### config.mk
export PLATFORM = ihp-sg13g2
export DESIGN_NAME = dallanma_cozum_kuyrugu
export DESIGN_NICKNAME = d
export VERILOG_FILES = /design/src/rtl/dallanma_cozum_kuyrugu.sv
export SDC_FILE = /design/constraint.sdc
export NUM_CORES = 1
export LEC_CHECK = 0
export ABC_AREA = 1
export BUFFER_PORTS_ARGS = -buffer_cell sg13g2_buf_2
export CAP_MARGIN = 10
export CORE_UTILIZATION = 55
export CTS_CLUSTER_SIZE = 8
export DETAILED_ROUTE_END_ITERATION = 6
export PLACE_DENSITY = 0.77
export SYNTH_ARGS = -nofsm -noshare
export SYNTH_HDL_FRONTEND = slang
export SYNTH_SLANG_ARGS = --single-unit
### constraint.sdc
create_clock -name i_saat -period 4 [get_ports i_saat]
set_input_delay 1.2 -clock i_saat [delete_from_list [all_inputs] [get_ports i_saat]]
set_output_delay 1.2 -clock i_saat [all_outputs]
set_load 0.01 [all_outputs]
### src/rtl/dallanma_cozum_kuyrugu.sv
// Branch resolution queue: holds in-flight predictions in program order and reports
// outcome / misprediction. Optional DALLANMA_ISTATISTIK_EN adds resolve/mispredict counters.
module dallanma_cozum_kuyrugu #(
  parameter int unsigned DERINLIK = 4,
  parameter int unsigned PC_W     = 32
) (
  input  logic                          i_saat,
  input  logic                          i_reset,
  input  logic                          i_ongoru_gecerli,
  input  logic                          i_ongoru,
  input  logic [PC_W-1:0]               i_ongoru_pc,
  input  logic [PC_W-1:0]               i_ongoru_hedef,
  output logic                          o_kuyruk_dolu,
  output logic                          o_kuyruk_bos,
  output logic [$clog2(DERINLIK):0]     o_doluluk,
  input  logic                          i_cozum_gecerli,
  input  logic                          i_gercek_atladi,
  input  logic [PC_W-1:0]               i_gercek_hedef,
  output logic                          o_buyruk_atladi,
  output logic                          o_guncelle_gecerli,
  output logic                          o_ongoru_yanlis,
  output logic [PC_W-1:0]               o_duzeltme_pc,
`ifdef DALLANMA_ISTATISTIK_EN
  output logic [31:0]                   o_toplam_dallanma,
  output logic [31:0]                   o_yanlis_sayisi,
`endif
  output logic                          o_hata
);

  localparam int unsigned AW = $clog2(DERINLIK);
  localparam int unsigned CW = AW + 1;

  typedef enum logic {CALIS, TEMIZLE} durum_t;

  durum_t          durum, sonraki_durum;
  logic [AW-1:0]   bas, kuyruk;
  logic [CW-1:0]   sayac;

  logic            ongoru_m [DERINLIK];
  logic [PC_W-1:0] pc_m     [DERINLIK];
  logic [PC_W-1:0] hedef_m  [DERINLIK];

  logic            bas_ongoru;
  logic [PC_W-1:0] bas_pc, bas_hedef, duzeltme;
  logic            cek, alt_tasma, ust_tasma, yanlis, temizle, yaz, yer_var;

  always_comb begin
    bas_ongoru    = ongoru_m[bas];
    bas_pc        = pc_m[bas];
    bas_hedef     = hedef_m[bas];
    cek           = i_cozum_gecerli & (sayac != '0);
    alt_tasma     = i_cozum_gecerli & (sayac == '0);
    yanlis        = (bas_ongoru != i_gercek_atladi) |
                    (bas_ongoru & i_gercek_atladi & (bas_hedef != i_gercek_hedef));
    temizle       = cek & yanlis;
    // A same-cycle pop frees a slot, so the full check uses the post-pop count.
    yer_var       = (sayac - CW'(cek)) < CW'(DERINLIK);
    yaz           = i_ongoru_gecerli & (durum == CALIS) & yer_var & ~temizle;
    ust_tasma     = i_ongoru_gecerli & (durum == CALIS) & ~yer_var;
    duzeltme      = i_gercek_atladi ? i_gercek_hedef : bas_pc + PC_W'(4);
    sonraki_durum = temizle ? TEMIZLE : CALIS;
  end

  always_ff @(posedge i_saat or negedge i_reset) begin
    if (!i_reset) begin
      durum              <= CALIS;
      bas                <= '0;
      kuyruk             <= '0;
      sayac              <= '0;
      o_guncelle_gecerli <= 1'b0;
      o_buyruk_atladi    <= 1'b0;
      o_ongoru_yanlis    <= 1'b0;
      o_duzeltme_pc      <= '0;
      o_hata             <= 1'b0;
    end else begin
      durum              <= sonraki_durum;
      o_guncelle_gecerli <= cek;
      o_buyruk_atladi    <= cek & i_gercek_atladi;
      o_ongoru_yanlis    <= temizle;
      o_duzeltme_pc      <= temizle ? duzeltme : '0;
      if (ust_tasma | alt_tasma) o_hata <= 1'b1;
      if (temizle) begin
        bas   <= kuyruk;
        sayac <= '0;
      end else begin
        bas    <= bas + AW'(cek);
        kuyruk <= kuyruk + AW'(yaz);
        sayac  <= sayac + CW'(yaz) - CW'(cek);
      end
    end
  end

  always_ff @(posedge i_saat) begin
    if (yaz) begin
      ongoru_m[kuyruk] <= i_ongoru;
      pc_m[kuyruk]     <= i_ongoru_pc;
      hedef_m[kuyruk]  <= i_ongoru_hedef;
    end
  end

`ifdef DALLANMA_ISTATISTIK_EN
  always_ff @(posedge i_saat or negedge i_reset) begin
    if (!i_reset) begin
      o_toplam_dallanma <= '0;
      o_yanlis_sayisi   <= '0;
    end else if (cek) begin
      if (o_toplam_dallanma != '1) o_toplam_dallanma <= o_toplam_dallanma + 32'd1;
      if (yanlis && o_yanlis_sayisi != '1) o_yanlis_sayisi <= o_yanlis_sayisi + 32'd1;
    end
  end
`endif

  assign o_kuyruk_dolu = (sayac == CW'(DERINLIK));
  assign o_kuyruk_bos  = (sayac == '0);
  assign o_doluluk     = sayac;

endmodule
# --- Word level (Yosys, flattened, before mapping) ---
# Memory sizes are Yosys's and may differ from the RTL's.
# Index checks and enable logic that the tools add are counted.
word_totals:
  mem_bits_rw: 260
  mem_count: 3
  register_bits: 44
  output_inout_bits: 41
op_classes:
  order_cmp: 1
  n_eq_ne: 3
  reduce_logical: 2
  n_addsub: 6
  bitwise_logic: 15
  mux: 7
mem_list:
  columns: ["memory", "depth", "width", "rd", "rd_ports_with_merged_regs", "write_ports", "line", "source"]
  rows:
  - ["hedef_m", 4, 32, 1, 0, 1, "41", "logic [PC_W-1:0] hedef_m [DERINLIK];"]
  - ["pc_m", 4, 32, 1, 0, 1, "40", "logic [PC_W-1:0] pc_m [DERINLIK];"]
  - ["ongoru_m", 4, 1, 1, 0, 1, "39", "logic ongoru_m [DERINLIK];"]
op_table:
  columns: ["op", "count"]
  rows:
  - ["$mux W32", 2]
  - ["$add A32 B3 Y32 const B", 1]
  - ["$ne A32 B32 Y1", 1]
  - ["$and A1 B1 Y1", 10]
  - ["$sub A3 B1 Y3", 2]
  - ["$add A2 B1 Y2", 2]
  - ["$add A3 B1 Y3", 1]
  - ["$eq A3 B3 Y1 const B", 1]
  - ["$logic_not A3 Y1", 1]
  - ["$lt A3 B3 Y1 const B", 1]
  - ["$mux W1", 3]
  - ["$mux W3", 1]
  - ["$not A1 Y1", 3]
  - ["$reduce_bool A3 Y1", 1]
  - ["$mux W2", 1]
  - ["$or A1 B1 Y1", 2]
  - ["$ne A1 B1 Y1", 1]

# --- Depth between registers and ports, before layout ---
# Gate-level depths: netlist of run 1.
# An unclocked memory read counts as a cell.
depth:
  ltp_word: 10
  mapped_depth: 23
  mapped_depth_nobuf: 19

# --- Least setup slack after synthesis of run 1 ---
# Ideal clock, no wire load.
synth_path:
  kind: "input -> register"
  startpoint: "in i_gercek_atladi"
  endpoint: "mem hedef_m[1][10]"
  required_ps: 3870
  arrival_time_ps: 2681
  setup_slack_ps: 1189
  path_stages: 15
  setup_time_ps: 130
  cell_sequence: "buf_1 > inv_1 > nor3_1 > nand4_1 > nor3_1 > nand3b_1 > nand2_1 > inv_1 > nor2b_1 > buf_2 > nand3_1 > buf_1 > buf_2 > buf_1 > o21ai_1"
synth_via:
  elab_chain_len: 8
  word_cells_on_any_way: 9
  classes_between: "1 x eq/ne; 2 x mux; 6 x bitwise"
synth_rtl:
  columns: ["element", "line", "source"]
  rows:
  - ["from (decl)", "17", "input logic i_gercek_atladi,"]
  - ["$and A1 B1 Y1 (2 in series)", "54", "(bas_ongoru & i_gercek_atladi & (bas_hedef != i_gercek_hedef));"]
  - ["$or A1 B1 Y1 *", "53", "yanlis = (bas_ongoru != i_gercek_atladi) |"]
  - ["$and A1 B1 Y1 *", "55", "temizle = cek & yanlis;"]
  - ["$not A1 Y1 *", "58", "yaz = i_ongoru_gecerli & (durum == CALIS) & yer_var & ~temizle;"]
  - ["$and A1 B1 Y1 *", "58", null]
  - ["$mux W1 *", "94", "if (yaz) begin"]
  - ["$mux W1 (implied by the code) *", "97", "hedef_m[kuyruk] <= i_ongoru_hedef;"]
  - ["to (decl)", "41", null]
# Mark *: on every way between the ends. The rest lies on a longest branch, timed or not.

# --- Worst setup path in the final report of run 1 ---
layout_path:
  startpoint: "reg bas[1]"
  endpoint: "mem pc_m[2][10]"
layout_via:
  elab_chain_len: 9
  word_cells_on_any_way: 12
  classes_between: "2 x eq/ne; 2 x mux; 6 x bitwise; 2 x memory"
layout_rtl:
  columns: ["element", "line", "source"]
  rows:
  - ["from (decl)", "36", "logic [AW-1:0] bas, kuyruk;"]
  - ["from (signal assigned)", "83", "bas <= kuyruk;"]
  - ["from (signal assigned)", "86", "bas <= bas + AW'(cek);"]
  - ["$mem_v2 Z4 W32 / $mem_v2 Z4 W1 (equally long branches)", null, null]
  - ["$ne A32 B32 Y1 / $and A1 B1 Y1 (equally long branches)", "54", null]
  - ["$and A1 B1 Y1", "54", null]
  - ["$or A1 B1 Y1 *", "53", null]
  - ["$and A1 B1 Y1 *", "55", null]
  - ["$not A1 Y1 *", "58", null]
  - ["$and A1 B1 Y1 *", "58", null]
  - ["$mux W1 *", "94", null]
  - ["$mux W1 (implied by the code) *", "96", "pc_m[kuyruk] <= i_ongoru_pc;"]
  - ["to (decl)", "40", null]
# Marked as above.

==> impl_metrics.yaml, run 1 <==
status:
  status: "completed"
synthesis:
  ys_ff_latch: 303
  yosysSeqAreaShare_pct: 55.67
  synth_largest_area_cell: "dfrbpq_1"
  synth_cell_types: 35
  ys_top_cells_by_area: "dfrbpq_1 (56%), nand2_1 (12%), o21ai_1 (11%), a21oi_1 (4.9%), inv_1 (3.4%)"
  ys_warn_count: 1
  syn_inst: 1732
  avgSynthCellArea_um2: 15.39
  synth_area_mm2: 0.02666
  synth_top_area_share_pct: 55.67
global_route:
  grt_antenna_before_repair: 0
  grt_overflow: 0
  groute.usage.overall_pct: 11.48
  grt_pass1_vias: 12789
  grt_pass1_wl_um: 88100
  grt_start_max_net_pins: 9
sta:
  period_needed_ns: 3.528
  worst_pin_slew_ns: 0.3129
  drv_fanout: 0
  slew_headroom_pct: 87.52
  skew_ns: 0.007947
  slew_viol_final: 0
  hold_viol: 0
  setup_tns_ns: 0
  setup_violations: 0
  fmax_mhz: 283.5
  worst_slack_ns: 0.4724
  rsz0062_at_grt: "false"
  fin_crit_sh_pct: 88.19
route:
  routed_via_density: 5.792
  dr.pass1.iters: 5
  vias: 13061
  drt-initial-drc-count: 1012
  routedWlPerCell_um: 25.58
  drc_errors: 0
  antenna_left: 0
  wl_um: 57690
floorplan:
  start_util_pct: 56.29
  dieArea_mm2: 0.06511
  core_area_mm2: 0.04737
  n_tap_cell: 0
  num_rows: 57
  die_w_um: 255.2
  pin_count: 143
  die_height_um: 255.2
pwr:
  p_leak_nw: 1115
  finalPower_w: 0.01217
  ir_worst_vdd_mv: 11.20
  p_per_area_mw_per_mm2: 376.9
clock_network:
  clock_latency_ns: 0.31
  h-tree-depth: 3
  postCtsSetupBuffers: 0
  cts_sinks: 303
  clk_path_buf_depth: 3
  ctsHoldBuffers: 0
  clk_pin_slew_worst_paths_ns: 0.03
  cts_root_buf: "buf_8"
  cts_tree: "built"
  post_cts_resized: 0
  numCtsBuffers: 47
cells_and_area:
  syn_to_final_growth_pct: 21.14
  final_nets: 2356
  antennaDiodeCount: 0
  drive_above_1_share_pct: 10.02
placed_design:
  gp_congestion: 0.5181
  detailedPlace.worstSlack_ns: 0.4398
  dp_hpwl_um: 45640
  io_buffers: 142
setup_path:
  cp-end-kind: "flip-flop"
  crit_required_ns: 4.17
  crit_path_start_kind: "flip-flop"
  cp.arrival_ns: 3.70
  crit_type: "reg2reg"
  crit_fanout: 8
run:
  cap_violations: 0
hold_path:
  hp-class: "reg2reg"
[critical path, stage by stage (launching register included)]
cell and delay (ns):
dfrbpq_1 0.28, buf_1 0.23, buf_1 0.23, buf_1 0.19
a21o_1 0.11, a21oi_1 0.04, a21o_1 0.18, and2_1 0.10
a21o_1 0.10, nor2_1 0.12, nand4_1 0.15, nor3_1 0.15
nand3b_1 0.19, nand2_1 0.08, inv_1 0.09, nor2b_1 0.26
nand3_1 0.18, buf_1 0.16, buf_1 0.23, buf_1 0.20
o21ai_1 0.11
[per-layer routing]
| layer | GRT usage, % | routed length, um | vias to the layer above |
|---|---|---|---|
| Metal1 | - | - | 6689 |
| Metal2 | 28.70 | 29730 | 5918 |
| Metal3 | 18.12 | 25170 | 444 |
| Metal4 | 0.1660 | 2709 | 10 |
| Metal5 | 0 | 72 | - |
[cells in the mapped netlist, drive strengths merged]
library cell / count
mux2: 1
dfrbpq: 303
a221oi: 1
or2: 3
nand2: 448
xnor2: 19
nor4: 4
nand3b: 1
tiehi: 1
nor2b: 6
a21oi: 145
xor2: 8
buf: 113
inv: 170
and3: 1
and2: 5
nor3: 30
nand3: 53
nand2b: 8
nor2: 39
a21o: 22
a22oi: 4
o21ai: 334
nand4: 13
[report_power, final]
| group | switching (W) | internal, W |
|---|---|---|
| combinational | 0.00220 | 0.00118 |
| clock | 0.000869 | 0.00161 |
| sequential | 0.000436 | 0.00588 |
[layout by cell type, fill, tap and decap left out, drive strengths merged]
master    n
nand2   448
a221oi    1
inv     171
nand3    53
nand2b    8
a21oi   145
nand3b    1
o21ai   334
mux2      1
nor2     39
xor2      8
tiehi   260
and3      1
dfrbpq  303
xnor2    19
a22oi     4
buf     376
nor3     30
nand4    13
or2       3
nor4      4
a21o     22
nor2b     6
and2      5
[registers in the layout, indices dropped and copies added (netlist names)]
name / count
hedef_m: 128
pc_m: 128
o_duzeltme_pc: 32
ongoru_m: 4
o_doluluk: 3
bas: 2
kuyruk: 2
durum: 1
o_buyruk_atladi: 1
o_guncelle_gecerli: 1
o_hata: 1
[cells by family after synthesis]
| kind of cell | count (synthesis) | share of synthesized area (%) |
|---|---|---|
| AO/OA/AOI/OAI | 506 | 17.60 |
| other | 1 | 0.02722 |
| AND/OR/NAND/NOR | 611 | 17.96 |
| multiplexers | 1 | 0.06805 |
| buffers and inverters | 283 | 7.200 |
| XOR/XNOR | 27 | 1.470 |
| flip-flops | 303 | 55.67 |
[metrics by stage]
step / cells / utilization, % / instance area, um2 / hold WS, ns
4_1_cts: 2255 / 68.19 / 32300 / 0.2884
6_report: 2255 / 68.19 / 32300 / 0.2860
2_1_floorplan: 1991 / - / 28540 / 0.2657
3_5_place_dp: 2205 / 63.90 / 30270 / 0.2811
5_1_grt: 2255 / 68.19 / 32300 / 0.2947
3_3_place_gp: 2205 / 63.90 / 30270 / 0.2773
[path summary, 6_finish.rpt]
path                              from               end  slack, ns  cells after the start
min in group asynchronous      i_reset            o_hata       1.11                      1
max in group asynchronous      i_reset  o_duzeltme_pc[9]       2.16                      4
hold / removal             pc_m[2][14]       pc_m[2][14]       0.29                      2
setup reg to reg                bas[1]       pc_m[2][10]       0.47                     20
hold reg to reg            pc_m[2][14]       pc_m[2][14]       0.29                      2
setup / recovery                bas[1]       pc_m[2][10]       0.47                     20
[final cells by class]
cell class / count / area (um2)
fillers: 2364 / 15070
flip-flops and latches: 303 / 14840
multi-input cells: 1145 / 9892
repair buffers: 327 / 2700
clock buffers: 49 / 2027
tie cells: 260 / 1887
inverters: 170 / 943.5
clock inverters: 1 / 5.443
Power figures use the tool's default switching activity.
==> run 2, diff against run 1 <==
--- a/config.mk
+++ b/config.mk
@@ -6,12 +6,12 @@
 export NUM_CORES = 1
 export LEC_CHECK = 0
 export ABC_AREA = 1
-export BUFFER_PORTS_ARGS = -buffer_cell sg13g2_buf_2
 export CAP_MARGIN = 10
 export CORE_UTILIZATION = 55
 export CTS_CLUSTER_SIZE = 8
 export DETAILED_ROUTE_END_ITERATION = 6
-export PLACE_DENSITY = 0.77
+export DONT_BUFFER_PORTS = 1
+export PLACE_DENSITY = 0.74
 export SYNTH_ARGS = -nofsm -noshare
 export SYNTH_HDL_FRONTEND = slang
 export SYNTH_SLANG_ARGS = --single-unit
==> impl_metrics.yaml, run 2 (synthesized netlist as in run 1, its figures left out) <==
route:
  wl_um: 56100
  wl_metal3_um: 24360
  wl_metal2_um: 28880
  drt-initial-drc-count: 804
  routedWlPerCell_um: 26.64
  drc_errors: 0
  wl_metal4_um: 2812
  vias: 12505
  antenna_left: 0
  dr.pass1.iters: 5
  routed_via_density: 5.938
hold_path:
  hp-class: "reg2reg"
  hp-start: "hedef_m[2][24]"
  whs_path_depth: 2
cells_and_area:
  final_cells: 2106
  drive_above_1_share_pct: 3.941
  final_cell_area_mm2: 0.03093
  antennaDiodeCount: 0
  reg_top3: "hedef_m: 128 flops, pc_m: 128 flops, o_duzeltme_pc: 32 flops"
  final_common_cell: "nand2_1"
  final_cell_mix: "nand2_1 (438), o21ai_1 (334), dfrbpq_1 (303)"
  final_nets: 2207
  syn_to_final_growth_pct: 16.01
pwr:
  pwr-share-seq_pct: 52.9
  power_switching_w: 0.003441
  clkPwrFrac_pct: 20.7
  switching_share_pct: 28.61
  combPwrFrac_pct: 26.4
  ir_worst_vdd_mv: 11.20
  p_per_area_mw_per_mm2: 388.8
  p_leak_nw: 1190
  internal_power_w: 0.008585
global_route:
  grt_antenna_before_repair: 0
  grt_overflow: 0
  grt_pass1_vias: 12245
  groute.usage.overall_pct: 11.17
  grt_pass1_wl_um: 84710
  grt_start_max_net_pins: 44
run:
  cap_violations: 0
sta:
  rsz0062_at_grt: "false"
  skew_ns: 0.007215
  fmax_mhz: 280.9
  period_needed_ns: 3.560
  setup_tns_ns: 0
  fin_crit_sh_pct: 88.99
  worst_pin_slew_ns: 0.3241
  hold_viol: 0
  drv_fanout: 0
  worst_slack_ns: 0.4403
  slew_viol_final: 0
  slew_headroom_pct: 87.07
  setup_violations: 0
floorplan:
  die_w_um: 255.2
  num_rows: 57
  dieArea_mm2: 0.06511
  core_area_mm2: 0.04737
  die_height_um: 255.2
  start_util_pct: 56.29
  n_tap_cell: 0
  pin_count: 143
placed_design:
  io_buffers: 0
  gp_congestion: 0.5085
  detailedPlace.worstSlack_ns: 0.2597
  dpl.cell_count: 2050
  post_dp_cell_area_mm2: 0.02884
  dp_hpwl_um: 44440
clock_network:
  cts_tree: "built"
  clk_path_buf_depth: 3
  clock_latency_ns: 0.31
  post_cts_resized: 0
  numCtsBuffers: 47
  h-tree-depth: 3
  clk_pin_slew_worst_paths_ns: 0.03
  cts_sinks: 303
  cts_root_buf: "buf_8"
  ctsHoldBuffers: 0
setup_path:
  cp-end-kind: "flip-flop"
  rr_startpoint: "bas[0]"
  crit_required_ns: 4.17
  worstSetupStartpoint: "bas[0]"
  rr_worst_depth: 20
  crit_fanout: 8
  crit_type: "reg2reg"
  crit_path_start_kind: "flip-flop"
  cp.arrival_ns: 3.73
status:
  status: "completed"
-- run 2: cell types whose count changed in the layout (fill, tap and decap cells not counted), sizes merged --
cell / before / now
buf: 376 / 227
-- run 2: worst paths after layout --
kind / slack (ns) / end
hold reg to reg: 0.29 / hedef_m[2][24]
setup / recovery: 0.44 / pc_m[0][26]
hold / removal: 0.29 / hedef_m[2][24]
setup reg to reg: 0.44 / pc_m[0][26]
min in group asynchronous: 1.00 / o_duzeltme_pc[12]
max in group asynchronous: 2.96 / o_duzeltme_pc[13]
-- run 2: timing repair --
action / in CTS / in global routing
setup buffers: 0 / 6
hold endpoints to repair: 0 / 0
setup endpoints to repair: 0 / 89
-- run 2: final cells by class --
type	count	area, um2
Inverter	170	943.5
Multi-Input combinational cell	1145	9892
Clock buffer	49	2027
Timing Repair Buffer	178	1334
Sequential cell	303	14840
Clock inverter	1	5.443
Tie cell	260	1887
Fill cell	2392	16430
-- run 2: per-layer routing --
layer   vias to the layer above  share of wire [%]  track usage, %
Metal5                        -              0.089               0
Metal4                        8                5.0          0.3253
Metal3                      382                 43           17.44
Metal2                     5727                 51           28.02
Metal1                     6388                  -               -
-- run 2: power by group through the flow --
stage | clock network, W | logic [W] | registers [W]
final | 0.00249 | 0.00318 | 0.00636
after global routing | 0.00259 | 0.00358 | 0.00646
after CTS | 0.00249 | 0.00313 | 0.00637
after detailed placement | 0 | 0.00310 | 0.00639
after global placement | 0 | 0.00298 | 0.00637
after floorplan | 0 | 0.00231 | 0.00621
-- run 2: per-stage QoR --
stage                     utilization [%]  hold slack, ns  power [W]
after floorplan                         -          0.2657   0.008521
final                               65.30          0.2870    0.01203
after CTS                           65.18          0.2898    0.01198
after global placement              60.89          0.2777   0.009348
after global routing                65.30          0.2995    0.01263
after detailed placement            60.89          0.2813   0.009489
-- run 2: worst max-delay path, stage by stage, from the launching register on --
cell and delay (ns):
dfrbpq_1 0.26, buf_2 0.16, buf_1 0.17, buf_1 0.16, buf_1 0.16, buf_1 0.16
buf_1 0.18, a21oi_1 0.10, o21ai_1 0.06, nand2_1 0.11, and2_1 0.09, nor4_1 0.19
nand4_1 0.12, nand3b_1 0.15, nand2_1 0.11, inv_1 0.10, nor2b_1 0.23, nand3_1 0.35
buf_1 0.24, buf_1 0.18, o21ai_1 0.12
